## config.mk

```make
export PLATFORM = asap7
export DESIGN_NAME = vga_timing_gen
export DESIGN_NICKNAME = d
export VERILOG_FILES = /design/src/rtl/vga_pkg.sv /design/src/rtl/vga_delay_line.sv /design/src/rtl/vga_timing_gen.sv
export SDC_FILE = /design/constraint.sdc
export NUM_CORES = 1
export LEC_CHECK = 0
export BUFFER_PORTS_ARGS = -buffer_cell BUFx2_ASAP7_75t_R
export CAP_MARGIN = 10
export CELL_PAD_IN_SITES_DETAIL_PLACEMENT = 0
export CELL_PAD_IN_SITES_GLOBAL_PLACEMENT = 1
export CORE_ASPECT_RATIO = 1.1
export CORE_MARGIN = 3
export CORE_UTILIZATION = 49
export CORNER = WC
export DETAILED_ROUTE_END_ITERATION = 16
export PLACE_DENSITY_LB_ADDON = 0.1
export REMOVE_ABC_BUFFERS = 1
export SLEW_MARGIN = 25
export SYNTH_ARGS = -nofsm -noshare
export SYNTH_HDL_FRONTEND = slang
export SYNTH_SLANG_ARGS = --single-unit
```

## constraint.sdc

```tcl
# times in ps, capacitances in fF
create_clock -name clock_40mhz -period 970 [get_ports clock_40mhz]
set_input_delay 97 -clock clock_40mhz [delete_from_list [all_inputs] [get_ports clock_40mhz]]
set_output_delay 97 -clock clock_40mhz [all_outputs]
set_load 1 [all_outputs]
```

## src/rtl/vga_pkg.sv

```systemverilog
// Shared VGA timing sets, colour-bar encoding and default counter width.
// Used by vga_timing_gen and vga_delay_line; the bars are enabled with VGA_TEST_PATTERN_EN.
package vga_pkg;

    localparam int DEFAULT_CNT_W = 11;

    // 800x600 @ 60 Hz, 40 MHz pixel clock
    localparam int SVGA_H_ACTIVE = 800;
    localparam int SVGA_H_FRONT  = 40;
    localparam int SVGA_H_SYNC   = 128;
    localparam int SVGA_H_BACK   = 88;
    localparam int SVGA_V_ACTIVE = 600;
    localparam int SVGA_V_FRONT  = 1;
    localparam int SVGA_V_SYNC   = 4;
    localparam int SVGA_V_BACK   = 23;

    // 640x480 @ 60 Hz, 25.175 MHz pixel clock
    localparam int VGA_H_ACTIVE = 640;
    localparam int VGA_H_FRONT  = 16;
    localparam int VGA_H_SYNC   = 96;
    localparam int VGA_H_BACK   = 48;
    localparam int VGA_V_ACTIVE = 480;
    localparam int VGA_V_FRONT  = 10;
    localparam int VGA_V_SYNC   = 2;
    localparam int VGA_V_BACK   = 33;

    localparam int NUM_BARS = 8;

    // Encoding is {red, green, blue}, each bit expanded to a full channel.
    typedef enum logic [2:0] {
        BAR_BLACK   = 3'b000,
        BAR_BLUE    = 3'b001,
        BAR_GREEN   = 3'b010,
        BAR_CYAN    = 3'b011,
        BAR_RED     = 3'b100,
        BAR_MAGENTA = 3'b101,
        BAR_YELLOW  = 3'b110,
        BAR_WHITE   = 3'b111
    } bar_rgb_t;

    function automatic bar_rgb_t bar_colour(input logic [2:0] idx);
        case (idx)
            3'd0:    return BAR_WHITE;
            3'd1:    return BAR_YELLOW;
            3'd2:    return BAR_CYAN;
            3'd3:    return BAR_GREEN;
            3'd4:    return BAR_MAGENTA;
            3'd5:    return BAR_RED;
            3'd6:    return BAR_BLUE;
            default: return BAR_BLACK;
        endcase
    endfunction

endpackage

```

## src/rtl/vga_delay_line.sv

```systemverilog
// Fixed-depth shift register with an asynchronous reset value.
// A depth of zero is a plain wire.
module vga_delay_line
    import vga_pkg::*;
#(
    parameter int                 DEPTH     = 1,
    parameter int                 WIDTH     = 1,
    parameter logic [WIDTH-1:0]   RESET_VAL = '0
) (
    input  logic             clock_40mhz,
    input  logic             reset,
    input  logic [WIDTH-1:0] din,
    output logic [WIDTH-1:0] dout
);

    generate
        if (DEPTH == 0) begin : g_bypass
            logic unused_clock_reset;
            assign unused_clock_reset = clock_40mhz ^ reset;
            assign dout = din;
        end else begin : g_shift
            logic [WIDTH-1:0] stages [DEPTH];

            always_ff @(posedge clock_40mhz or posedge reset) begin
                if (reset) begin
                    for (int i = 0; i < DEPTH; i++) begin
                        stages[i] <= RESET_VAL;
                    end
                end else begin
                    stages[0] <= din;
                    for (int i = 1; i < DEPTH; i++) begin
                        stages[i] <= stages[i-1];
                    end
                end
            end

            assign dout = stages[DEPTH-1];
        end
    endgenerate

endmodule

```

## src/rtl/vga_timing_gen.sv

```systemverilog
// Parametrised VGA sync/coordinate generator with client-latency alignment of colour and syncs.
// Optional colour-bar source enabled by defining VGA_TEST_PATTERN_EN (adds input test_pattern).
module vga_timing_gen
    import vga_pkg::*;
#(
    parameter int H_ACTIVE   = SVGA_H_ACTIVE,
    parameter int H_FRONT    = SVGA_H_FRONT,
    parameter int H_SYNC     = SVGA_H_SYNC,
    parameter int H_BACK     = SVGA_H_BACK,
    parameter int V_ACTIVE   = SVGA_V_ACTIVE,
    parameter int V_FRONT    = SVGA_V_FRONT,
    parameter int V_SYNC     = SVGA_V_SYNC,
    parameter int V_BACK     = SVGA_V_BACK,
    parameter bit H_SYNC_POL = 1'b0,
    parameter bit V_SYNC_POL = 1'b0,
    parameter int COLOR_W    = 4,
    parameter int CNT_W      = DEFAULT_CNT_W,
    parameter int CLIENT_LAT = 0
) (
    input  logic               clock_40mhz,
    input  logic               reset,
    input  logic [COLOR_W-1:0] red,
    input  logic [COLOR_W-1:0] green,
    input  logic [COLOR_W-1:0] blue,
`ifdef VGA_TEST_PATTERN_EN
    input  logic               test_pattern,
`endif
    output logic [CNT_W-1:0]   pixel_col,
    output logic [CNT_W-1:0]   pixel_row,
    output logic               video_on,
    output logic               line_start,
    output logic               frame_start,
    output logic [COLOR_W-1:0] red_out,
    output logic [COLOR_W-1:0] green_out,
    output logic [COLOR_W-1:0] blue_out,
    output logic               horiz_sync_out,
    output logic               vert_sync_out
);

    localparam int H_TOTAL = H_ACTIVE + H_FRONT + H_SYNC + H_BACK;
    localparam int V_TOTAL = V_ACTIVE + V_FRONT + V_SYNC + V_BACK;

    localparam logic [CNT_W-1:0] H_LAST       = CNT_W'(H_TOTAL - 1);
    localparam logic [CNT_W-1:0] V_LAST       = CNT_W'(V_TOTAL - 1);
    localparam logic [CNT_W-1:0] H_VIS        = CNT_W'(H_ACTIVE);
    localparam logic [CNT_W-1:0] V_VIS        = CNT_W'(V_ACTIVE);
    localparam logic [CNT_W-1:0] H_SYNC_START = CNT_W'(H_ACTIVE + H_FRONT);
    localparam logic [CNT_W-1:0] H_SYNC_END   = CNT_W'(H_ACTIVE + H_FRONT + H_SYNC);
    localparam logic [CNT_W-1:0] V_SYNC_START = CNT_W'(V_ACTIVE + V_FRONT);
    localparam logic [CNT_W-1:0] V_SYNC_END   = CNT_W'(V_ACTIVE + V_FRONT + V_SYNC);

`ifdef VGA_TEST_PATTERN_EN
    localparam int DL_W = 3 + CNT_W;
`else
    localparam int DL_W = 3;
`endif

    logic [CNT_W-1:0] h_count;
    logic [CNT_W-1:0] v_count;
    logic             h_visible;
    logic             v_visible;
    logic             hsync_act;
    logic             vsync_act;
    logic             video_d;
    logic             hsync_d;
    logic             vsync_d;
    logic [DL_W-1:0]  dl_in;
    logic [DL_W-1:0]  dl_out;
    logic [COLOR_W-1:0] pix_red;
    logic [COLOR_W-1:0] pix_green;
    logic [COLOR_W-1:0] pix_blue;

    assign h_visible = h_count < H_VIS;
    assign v_visible = v_count < V_VIS;

    // v_count advances at end of line so vsync edges land on the h_count wrap.
    always_ff @(posedge clock_40mhz or posedge reset) begin
        if (reset) begin
            h_count <= '0;
            v_count <= '0;
        end else if (h_count == H_LAST) begin
            h_count <= '0;
            v_count <= (v_count == V_LAST) ? '0 : v_count + CNT_W'(1);
        end else begin
            h_count <= h_count + CNT_W'(1);
        end
    end

    always_ff @(posedge clock_40mhz or posedge reset) begin
        if (reset) begin
            pixel_col   <= '0;
            pixel_row   <= '0;
            video_on    <= 1'b0;
            line_start  <= 1'b0;
            frame_start <= 1'b0;
            hsync_act   <= 1'b0;
            vsync_act   <= 1'b0;
        end else begin
            if (h_visible) pixel_col <= h_count;
            if (v_visible) pixel_row <= v_count;
            video_on    <= h_visible && v_visible;
            line_start  <= (h_count == '0) && v_visible;
            frame_start <= (h_count == '0) && (v_count == '0);
            hsync_act   <= (h_count >= H_SYNC_START) && (h_count < H_SYNC_END);
            vsync_act   <= (v_count >= V_SYNC_START) && (v_count < V_SYNC_END);
        end
    end

`ifdef VGA_TEST_PATTERN_EN
    assign dl_in = {pixel_col, video_on, hsync_act, vsync_act};
`else
    assign dl_in = {video_on, hsync_act, vsync_act};
`endif

    vga_delay_line #(
        .DEPTH     (CLIENT_LAT),
        .WIDTH     (DL_W),
        .RESET_VAL ('0)
    ) u_align (
        .clock_40mhz (clock_40mhz),
        .reset       (reset),
        .din         (dl_in),
        .dout        (dl_out)
    );

    assign {video_d, hsync_d, vsync_d} = dl_out[2:0];

`ifdef VGA_TEST_PATTERN_EN
    localparam int BAR_W = (H_ACTIVE / NUM_BARS > 0) ? H_ACTIVE / NUM_BARS : 1;

    logic [CNT_W-1:0] col_d;
    logic [CNT_W-1:0] bar_idx;
    bar_rgb_t         bar;

    assign col_d = dl_out[DL_W-1:3];

    // Columns past the last full bar are folded into the final (black) bar.
    always_comb begin
        bar_idx = col_d / CNT_W'(BAR_W);
        bar     = bar_colour((bar_idx > CNT_W'(NUM_BARS - 1)) ? 3'(NUM_BARS - 1) : bar_idx[2:0]);
        if (test_pattern) begin
            pix_red   = {COLOR_W{bar[2]}};
            pix_green = {COLOR_W{bar[1]}};
            pix_blue  = {COLOR_W{bar[0]}};
        end else begin
            pix_red   = red;
            pix_green = green;
            pix_blue  = blue;
        end
    end
`else
    assign pix_red   = red;
    assign pix_green = green;
    assign pix_blue  = blue;
`endif

    always_ff @(posedge clock_40mhz or posedge reset) begin
        if (reset) begin
            red_out        <= '0;
            green_out      <= '0;
            blue_out       <= '0;
            horiz_sync_out <= ~H_SYNC_POL;
            vert_sync_out  <= ~V_SYNC_POL;
        end else begin
            red_out        <= video_d ? pix_red   : '0;
            green_out      <= video_d ? pix_green : '0;
            blue_out       <= video_d ? pix_blue  : '0;
            horiz_sync_out <= hsync_d ? H_SYNC_POL : ~H_SYNC_POL;
            vert_sync_out  <= vsync_d ? V_SYNC_POL : ~V_SYNC_POL;
        end
    end

endmodule

```

After elaboration in Yosys (flattened, before gate mapping)
Index checks and enable logic that the tools add are counted.
Cells by class
  add/subtract/negate cells: 2
  $lt $le $gt $ge: 6
  equal/unequal tests: 2
  mux-type cells: 7
  reduce and logical (&&, ||, !) cells: 7
Operator list (count)
  $lt A11 B10 Y1 const B: 4
  $add A11 B1 Y11 const B: 2
  $ge A11 B10 Y1 const B: 2
  $logic_not A11 Y1: 2
  $mux W11: 2
  $mux W4: 3
  $eq A11 B10 Y1 const B: 1
  $eq A11 B11 Y1 const B: 1
  $logic_and A1 B1 Y1: 5
  $mux W1: 2
Storage, ports and cells
  register bits after elaboration: 63
  input bits: 14
  output and inout bits: 39
  word-level logic and storage cells: 38

Logic depth before layout (Yosys ltp)
Gate-level depths: netlist of run 1.
  word-level depth: 2
  mapped depth: 7
  gate-level depth less buffers: 5

Modules after synthesis
From an unflattened synthesis of run 1, not the netlist that was laid out.
Second synthesis, totals
  cell total of the unflattened synthesis: 272
  area, all modules: 41.772 µm²
Modules (own cells, without submodules)
  vga_timing_gen: times used 1, cells each 269, area an instance 41.553 µm², sequential area each 23.882 µm²
  vga_delay_line: times used 1, cells each 3, area an instance 0.219 µm², sequential area each 0.000 µm²

Worst setup path after synthesis of run 1
Ideal clock, no wire load.
  path kind: flip-flop to flip-flop
  from: reg h_count[0]
  to: reg v_count[7]
  setup time: 34.6 ps
  arrival time: 452.8 ps
  required time: 935.4 ps
  setup slack: 482.7 ps
  cell stages (with the launch flop): 6
  buffers on the path: 1
  clock period less this slack: 487.3 ps
  cells stage by stage: DFFASRHQNx1 -> OR5x1 -> OR5x1 -> BUFx3 -> OR4x1 -> XOR2x2
Between the ends
  cells in the longest elaborated chain, start to end: 1
RTL lines
  from (decl): line vga_timing_gen.sv:58  | logic [CNT_W-1:0] h_count;
  from (signal assigned): line vga_timing_gen.sv:85  | h_count <= h_count + CNT_W'(1);
  $eq A11 B11 Y1: line vga_timing_gen.sv:81  | end else if (h_count == H_LAST) begin
  to (signal assigned): line vga_timing_gen.sv:83  | v_count <= (v_count == V_LAST) ? '0 : v_count + CNT_W'(1);
  to (decl): line vga_timing_gen.sv:59  | logic [CNT_W-1:0] v_count;
No other way between the ends.
A chain may end at the register's enable or synchronous reset.

Worst setup path in the final report of run 1
  from: reg h_count[0]
  to: reg v_count[8]
Same word-level chain as after synthesis.

==> impl_metrics.py, run 1 <==
metrics = {
    "setup_path": {
        "slowest_stage": "DFFASRHQNx1",
        "cp-end-kind": "register",
        "regToRegSetupSlack_ps": 423,
        "path_max_fanout": 12,
        "path_common_cell": "OR5x1",
        "cp-start-kind": "register",
        "crit_required_ps": 1032,
        "crit_chain": "OR5x1 -> OR5x1 -> OR2x2 -> OR4x1 -> XNOR2x1",
        "crit_arrival_ps": 609,
        "crit_type": "reg2reg",
        "max_stage_delay_ps": 136,
    },
    "floorplan": {
        "dieWidth_um": 14.7,
        "core_area_um2": 79.8,
        "die_area_um2": 230,
        "start_util_pct": 51.4,
        "num_rows": 34,
        "die_height_um": 15.6,
        "io_pins": 53,
    },
    "power_and_ir_drop": {
        "p_switching_mw": 0.0247,
        "p_int_mw": 0.0533,
        "irDropWorstVdd_mv": 0.594,
        "p_seq_share_pct": 48.9,
        "p_total_mw": 0.0785,
        "p_clk_share_pct": 43.9,
        "p_comb_share_pct": 7.2,
        "switching_share_pct": 31.4,
        "leakagePower_nw": 535,
        "cellPowerDensity_nw_per_um2": 1570,
    },
    "drt": {
        "wl_per_cell_um": 1.66,
        "drt-pass1-iter-count": 2,
        "vias": 2550,
        "drcViolationCount": 0,
        "drt_wl_total_um": 747,
        "drtIter0Drc": 78,
        "vias_per_cell": 5.67,
        "ant_nets": 0,
    },
    "timing": {
        "setup_tns_ps": 0,
        "timing.final.crit_period_ps": 547,
        "setup-violations-final": 0,
        "slew_headroom_pct": 37.3,
        "tightest_slew_ps": 201,
        "setup_ws_ps": 423,
        "final_hold_viol_count": 0,
        "finalCritPeriodShare_pct": 56.4,
        "fmax_mhz": 1830,
        "finClkSkew_ps": 9.03,
        "slew_violations": 0,
        "grt_setup_unrepaired": "no",
    },
    "cells_and_area": {
        "drive_above_1_share_pct": 35.1,
        "fin_nets": 391,
        "seq_area_um2": 23.9,
        "n_fill_cell": 456,
        "layout_common_cells": "DFFASRHQNx1, TIEHIx1, BUFx2, INVx1, OA21x2",
        "multi_input_area_um2": 13.8,
        "n_antenna_cell": 0,
        "syn_to_final_growth_pct": 22.3,
        "fin_util_pct": 62.8,
        "finalInstanceArea_um2": 50.2,
    },
    "global_route": {
        "gr-total-overflow": 0,
        "grt_pass1_wl_um": 1200,
        "grt_pass1_vias": 2392,
        "grt_util_all_layers_pct": 4.03,
        "grt_max_degree": 28,
    },
    "logic_synthesis": {
        "synth_compound_area_share_pct": 10.9,
        "synth_ff_type": "DFFASRHQNx1",
        "synthXorXnorAreaFrac_pct": 4.73,
        "yosysWarnings": 1,
        "synth.distinct_cells": 26,
        "avgSynthCellArea_um2": 0.155,
        "synth_cells": 264,
        "synthesis.area_um2": 41.0,
        "synth_comb_area_leader": "simple AND/OR/NAND/NOR gates",
        "synth_seq_cells": 63,
        "yosysSeqAreaShare_pct": 58.2,
        "synth-simple-area-share_pct": 18.0,
        "async_flop_share_pct": 100,
        "synth_adder_area_share_pct": 0,
    },
    "clock_network": {
        "ctsLongestPathBuffers": 2,
        "clkLatencyLatePin_ps": 93,
        "numCtsBuffers": 9,
        "cts_tree": "done",
        "cts_setup_buffers": 0,
        "cts_resized": 0,
        "clkTransAtPathRegs_ps": 52,
        "htree_levels": 3,
        "cts_root_buffer": "BUFx2",
        "clock_sinks": 63,
        "hold_buffers": 0,
    },
    "placed_design": {
        "dpl_cell_area_um2": 48.8,
        "dpl.hpwl_um": 588,
        "portBuffers": 52,
        "place.gp.congestion": 0.504,
        "pre_cts_ws_ps": 427,
    },
    "worst_hold_path": {
        "hp-class": "in2async",
    },
    "job": {
        "max-cap-violations": 0,
    },
    "run_status": {
        "status": "finished clean",
    },
}
metrics by stage:
step / std cells / hold WS, ps
2_1_floorplan: 311 / 61.9
3_3_place_gp: 432 / 62.0
3_5_place_dp: 434 / 62.8
4_1_cts: 450 / 18.7
5_1_grt: 450 / 11.4
6_report: 450 / 18.4
routing by layer:
metal	global-route usage (%)	share of wire (%)	wire length [um]
M3	6.97	44	332
M2	9.65	41	306
M5	1.67	4.4	33
M7	0	0	0
M4	1.59	10	75
M6	0	0	0
Yosys cell counts (7+ instances only):
cell type,n,area share (%)
AND2x2,20,4.3
NAND2x1,20,4.3
XOR2x2,8,3.1
AND4x1,7,1.7
INVx1,50,5.3
OA21x2,21,5.2
OR3x1,7,1.5
DFFASRHQNx1,63,58
OR2x2,8,1.7
BUFx2,14,2.5
OAI21x1,8,2.3
sequential cells by signal, summed over array words and instances, names as in the netlist, 4 cells and up:
signal / count
v_count: 11
pixel_col: 11
blue_out: 4
pixel_row: 11
red_out: 4
green_out: 4
h_count: 11
final cells by class:
| class | count | share of cell area, % |
|---|---|---|
| Multi-Input combinational cell | 135 | 27.5 |
| Clock inverter | 5 | 0.756 |
| Inverter | 50 | 4.42 |
| Tap cell | 68 | 3.95 |
| Clock buffer | 11 | 1.86 |
| Tie cell | 63 | 5.49 |
| Sequential cell | 63 | 47.6 |
| Timing Repair Buffer | 55 | 8.40 |
power groups by stage:
stage          clock, mW  combinational (mW)  sequential, mW
3_5_place_dp           0             0.00571          0.0397
6_report          0.0344             0.00565          0.0384
2_1_floorplan          0             0.00350          0.0397
3_3_place_gp           0             0.00532          0.0397
5_1_grt           0.0373             0.00619          0.0384
4_1_cts           0.0352             0.00571          0.0384
cells by family after synthesis:
kind of cell | count (synthesis)
buffers and inverters | 65
XOR/XNOR | 12
flip-flops | 63
AND/OR/NAND/NOR | 81
AO/OA/AOI/OAI | 42
other | 1
worst max-delay path, delay by kind of cell (launching register included):
kind	cells	cell delay, ps
XOR/XNOR	1	20
AND/OR/NAND/NOR	4	359
flip-flops	1	136
path summary, 6_finish.rpt:
kind	startpoint	endpoint	depth (start not counted)
max	h_count[0]	v_count[8]	5
min	reset	pixel_row[6]	2
max reg2reg	h_count[0]	v_count[8]	5
min reg2reg	hsync_act	horiz_sync_out	0
max in group asynchronous	reset	horiz_sync_out	5
min in group clock_40mhz	blue[1]	blue_out[1]	2
Note: power is estimated with default switching activity, not from simulation.
==> run 2, diff against run 1 <==
CORE_UTILIZATION = 41   (was 49)
clock period = 470 ps   (was 970 ps; I/O delays follow)
==> run 2 against run 1 <==
  * Wire length is 8.4% higher
  * Clock power is 120% higher
  * Critical path depth stayed put
  * Combinational power is 140% higher
  * Cell count is 11% higher
  * Via count is 5.1% higher
  * Largest cell class unchanged
  * Largest power group unchanged
==> impl_metrics.py, run 2 (synthesis gave the netlist of run 1 again) <==
metrics = {
    "timing": {
        "finalCritPeriodShare_pct": 94.6,
        "whs_ps": 6.37,
        "fmax_mhz": 2250,
        "slew_headroom_pct": 33.3,
        "tightest_slew_ps": 214,
        "finClkSkew_ps": 8.84,
        "timing.final.crit_period_ps": 445,
        "setup_tns_ps": 0,
        "slew_violations": 0,
        "setup-violations-final": 0,
        "grt_setup_unrepaired": "no",
        "final_hold_viol_count": 0,
        "setup_ws_ps": 25.3,
    },
    "run_status": {
        "status": "finished clean",
    },
    "global_route": {
        "gr-total-overflow": 0,
        "grt_max_degree": 33,
        "grt_pass1_wl_um": 1310,
        "grt_util_all_layers_pct": 4.00,
        "grt_pass1_vias": 2509,
    },
    "clock_network": {
        "hold_buffers": 23,
        "cts_tree": "done",
        "numCtsBuffers": 9,
        "clkLatencyLatePin_ps": 92,
        "cts_root_buffer": "BUFx2",
        "cts_resized": 0,
        "clkTransAtPathRegs_ps": 46,
        "cts_setup_buffers": 0,
        "htree_levels": 3,
        "clock_sinks": 63,
        "ctsLongestPathBuffers": 2,
    },
    "placed_design": {
        "pre_cts_ws_ps": 34.0,
        "dpl.hpwl_um": 614,
        "place.gp.congestion": 0.516,
        "portBuffers": 52,
        "dp.cells": 460,
    },
    "setup_path": {
        "worstRegToRegCells": 5,
        "cp-end-kind": "register",
        "cp-start-kind": "register",
        "regToRegSetupSlack_ps": 25,
        "crit_type": "reg2reg",
        "r2r-start": "h_count[3]",
        "r2r-end": "v_count[10]",
        "crit_arrival_ps": 509,
        "crit_required_ps": 534,
        "path_max_fanout": 10,
    },
    "power_and_ir_drop": {
        "p_clk_share_pct": 45.0,
        "p_comb_share_pct": 8.0,
        "leakagePower_nw": 591,
        "p_int_mw": 0.121,
        "cellPowerDensity_nw_per_um2": 3150,
        "irDropWorstVdd_mv": 1.21,
        "p_switching_mw": 0.0474,
        "p_seq_share_pct": 47.0,
        "switching_share_pct": 28.1,
    },
    "cells_and_area": {
        "final_common_cell": "BUFx2",
        "multi_input_area_um2": 13.8,
        "n_antenna_cell": 0,
        "syn_to_final_growth_pct": 30.5,
        "n_fill_cell": 523,
        "seq_area_um2": 23.9,
        "fin_util_pct": 56.4,
        "fin_nets": 436,
        "drive_above_1_share_pct": 41.6,
        "stdcell_count": 499,
        "layout_common_cells": "BUFx2, DFFASRHQNx1, TIEHIx1, INVx1, OA21x2",
    },
    "drt": {
        "ant_nets": 0,
        "drtIter0Drc": 53,
        "wl_per_cell_um": 1.62,
        "vias_per_cell": 5.37,
        "vias": 2680,
        "drt_wl_total_um": 810,
        "drcViolationCount": 0,
        "drt-pass1-iter-count": 4,
    },
    "floorplan": {
        "dieWidth_um": 15.5,
        "num_rows": 37,
        "die_height_um": 16.5,
        "die_area_um2": 256,
        "core_area_um2": 94.9,
        "start_util_pct": 43.2,
        "io_pins": 53,
    },
    "worst_hold_path": {
        "hp-class": "in2async",
    },
    "job": {
        "max-cap-violations": 0,
    },
}
-- run 2: per-layer routing --
metal / routed length (um) / vias to the layer above / track usage, % / share of wire, %
M5: 40 / 0 / 1.65 / 4.9
M6: 0 / 0 / 0 / 0
M7: 0 / - / 0 / 0
M4: 65 / 33 / 1.62 / 8.0
M2: 352 / 1456 / 9.54 / 43
M1: - / 1075 / - / -
M3: 350 / 116 / 6.86 / 43
-- run 2: final cells by class --
class	instances	area share, %
tie cells	63	5.15
repair buffers	100	13.7
well taps	74	4.03
inverters	50	4.14
clock buffers	14	2.53
multi-input cells	135	25.8
flip-flops and latches	63	44.6
-- run 2: worst max path at each step --
| stage | startpoint | endpoint | slack [ps] | cells after the start |
|---|---|---|---|---|
| 3_5_place_dp | h_count[4] | v_count[10] | 34 | 5 |
| 5_1_grt | h_count[3] | v_count[10] | 13 | 5 |
| 6_report | h_count[3] | v_count[10] | 25 | 5 |
| 3_3_place_gp | h_count[3] | v_count[10] | 37 | 5 |
| 4_1_cts | h_count[2] | v_count[10] | 26 | 5 |
| 2_1_floorplan | h_count[0] | v_count[8] | -42 | 5 |
-- run 2: worst max-delay path, stage by stage (launching register included) --
cell and delay (ps):
DFFASRHQNx1 99, OR5x1 81, OR5x1 86, BUFx3 49
OR3x1 51, XOR2x2 50
-- run 2: through the flow --
step	power, mW	area (um^2)
4_1_cts	0.170	53.4
6_report	0.169	53.5
2_1_floorplan	0.0888	42.6
3_5_place_dp	0.0926	50.3
3_3_place_gp	0.0926	50.3
5_1_grt	0.176	53.5
-- run 2: power groups by stage --
stage	Clock [mW]	Sequential [mW]	Combinational, mW
2_1_floorplan	0	0.0819	0.00692
3_5_place_dp	0	0.0818	0.0108
6_report	0.0759	0.0793	0.0134
5_1_grt	0.0821	0.0793	0.0147
3_3_place_gp	0	0.0818	0.0108
4_1_cts	0.0775	0.0793	0.0134
==> run 3, diff against run 2 <==
CORE_UTILIZATION = 43   (was 41)
CTS_BUF_LIST = BUFx8_ASAP7_75t_R   (was default)
==> run 3 against run 2 <==
  * Combinational power decreased by 9.7%
  * Power up 14%
  * First-iteration DRC count up 13%
  * Count of clock-buffer cells in the layout is 4 lower
  * Die area shrank 2.9%
  * Clock power increased by 31%
  * Register-to-register slack improved by 4 ps
  * Core utilization is 1.4 points higher
  * Largest power group is now clock
  * Highest routed layer unchanged
  * Sequential cell count unchanged
  * Largest cell class unchanged
==> impl_metrics.py, run 3 (synthesis gave the netlist of run 1 again) <==
metrics = {
    "run_status": {
        "status": "finished clean",
    },
    "setup_path": {
        "crit_chain": "OR4x1 -> OR2x2 -> OR5x1 -> OR3x1 -> XOR2x2",
        "path_max_fanout": 4,
        "cp-end-kind": "register",
        "crit_family": "simple AND/OR/NAND/NOR gates",
        "cp-start-kind": "register",
        "crit_type": "reg2reg",
        "crit_required_ps": 514,
        "crit_buf_inv": 0,
        "max_stage_delay_ps": 106,
        "crit_arrival_ps": 484,
        "slowest_stage": "DFFASRHQNx1",
    },
    "drt": {
        "drcViolationCount": 0,
        "drt_wl_total_um": 796,
        "vias_per_cell": 5.42,
        "vias": 2652,
        "wl_per_cell_um": 1.63,
        "ant_nets": 0,
        "drtIter0Drc": 60,
        "drt-pass1-iter-count": 2,
    },
    "power_and_ir_drop": {
        "irDropWorstVdd_mv": 1.40,
        "leakagePower_nw": 593,
        "cellPowerDensity_nw_per_um2": 3600,
    },
    "cells_and_area": {
        "layout_common_cells": "BUFx2, DFFASRHQNx1, TIEHIx1, INVx1, OA21x2",
        "fin_nets": 425,
        "syn_to_final_growth_pct": 29.9,
        "final_common_cell": "BUFx2",
        "fin_util_pct": 57.8,
        "drive_above_1_share_pct": 39.3,
        "n_antenna_cell": 0,
    },
    "floorplan": {
        "die_area_um2": 249,
        "num_rows": 37,
        "dieWidth_um": 15.3,
        "die_height_um": 16.2,
        "io_pins": 53,
        "start_util_pct": 44.5,
        "core_area_um2": 92.2,
    },
    "global_route": {
        "m3_usage_pct": 7.33,
        "busiest_layer": "M2",
        "grt_pass1_wl_um": 1290,
        "gr-total-overflow": 0,
        "m4_usage_pct": 1.67,
        "grt_util_m2_pct": 9.24,
        "grt_util_all_layers_pct": 4.10,
        "grt_max_degree": 42,
        "grt_pass1_vias": 2538,
    },
    "timing": {
        "whs_ps": 18.1,
        "slew_headroom_pct": 37.7,
        "tightest_slew_ps": 199,
        "timing.final.crit_period_ps": 441,
        "grt_setup_unrepaired": "no",
        "slew_violations": 0,
        "fmax_mhz": 2270,
        "finalCritPeriodShare_pct": 93.7,
        "setup-violations-final": 0,
        "final_hold_viol_count": 0,
        "finClkSkew_ps": 3.28,
        "setup_ws_ps": 29.5,
    },
    "clock_network": {
        "cts_setup_buffers": 0,
        "ctsLongestPathBuffers": 2,
        "clkLatencyLatePin_ps": 74,
        "htree_levels": 3,
        "hold_buffers": 12,
        "numCtsBuffers": 9,
        "clkTransAtPathRegs_ps": 20,
        "cts_root_buffer": "BUFx8",
        "cts_resized": 0,
        "cts_tree": "done",
        "clock_sinks": 63,
    },
    "job": {
        "max-cap-violations": 0,
    },
    "placed_design": {
        "place.gp.congestion": 0.542,
        "dpl.hpwl_um": 615,
        "pre_cts_ws_ps": 31.0,
        "portBuffers": 52,
    },
    "worst_hold_path": {
        "hp-class": "in2async",
    },
}
## run 3: layer usage
metal	vias up	wire [um]
M1	1054	-
M2	1448	339
M3	117	349
M4	33	67
M5	0	40
M6	0	0
M7	-	0
## run 3: where the power goes
part / switching, mW / internal [mW]
Sequential: 0.000330 / 0.0796
Combinational: 0.00719 / 0.00448
Clock: 0.0419 / 0.0578
## run 3: area by class of cell
cell class,instances,area (um^2)
fillers,519,39.0
flip-flops and latches,63,23.9
multi-input cells,135,13.8
repair buffers,89,6.49
tie cells,63,2.76
inverters,50,2.22
well taps,74,2.16
clock buffers,10,1.75
clock inverters,5,0.233
## run 3: final timing paths
kind                             from       endpoint  slack (ps)  cells past startpoint
setup / recovery           v_count[3]    v_count[10]          29                      5
hold / removal                  reset  pixel_col[10]          18                      2
setup reg to reg           v_count[3]    v_count[10]          29                      5
hold reg to reg             vsync_act  vert_sync_out          62                      0
max in group asynchronous       reset     h_count[0]         314                      3
min in group clock_40mhz     green[3]   green_out[3]          27                      3
## run 3: per-stage QoR
stage	setup TNS, ps	power (mW)	cells	cell area (um^2)
finish	0	0.192	489	53.3
global route	0	0.199	489	53.3
CTS	0	0.194	489	53.3
detailed placement	0	0.0927	462	50.4
global placement	0	0.0926	462	50.4
floorplan	-79.4	0.0888	311	42.6
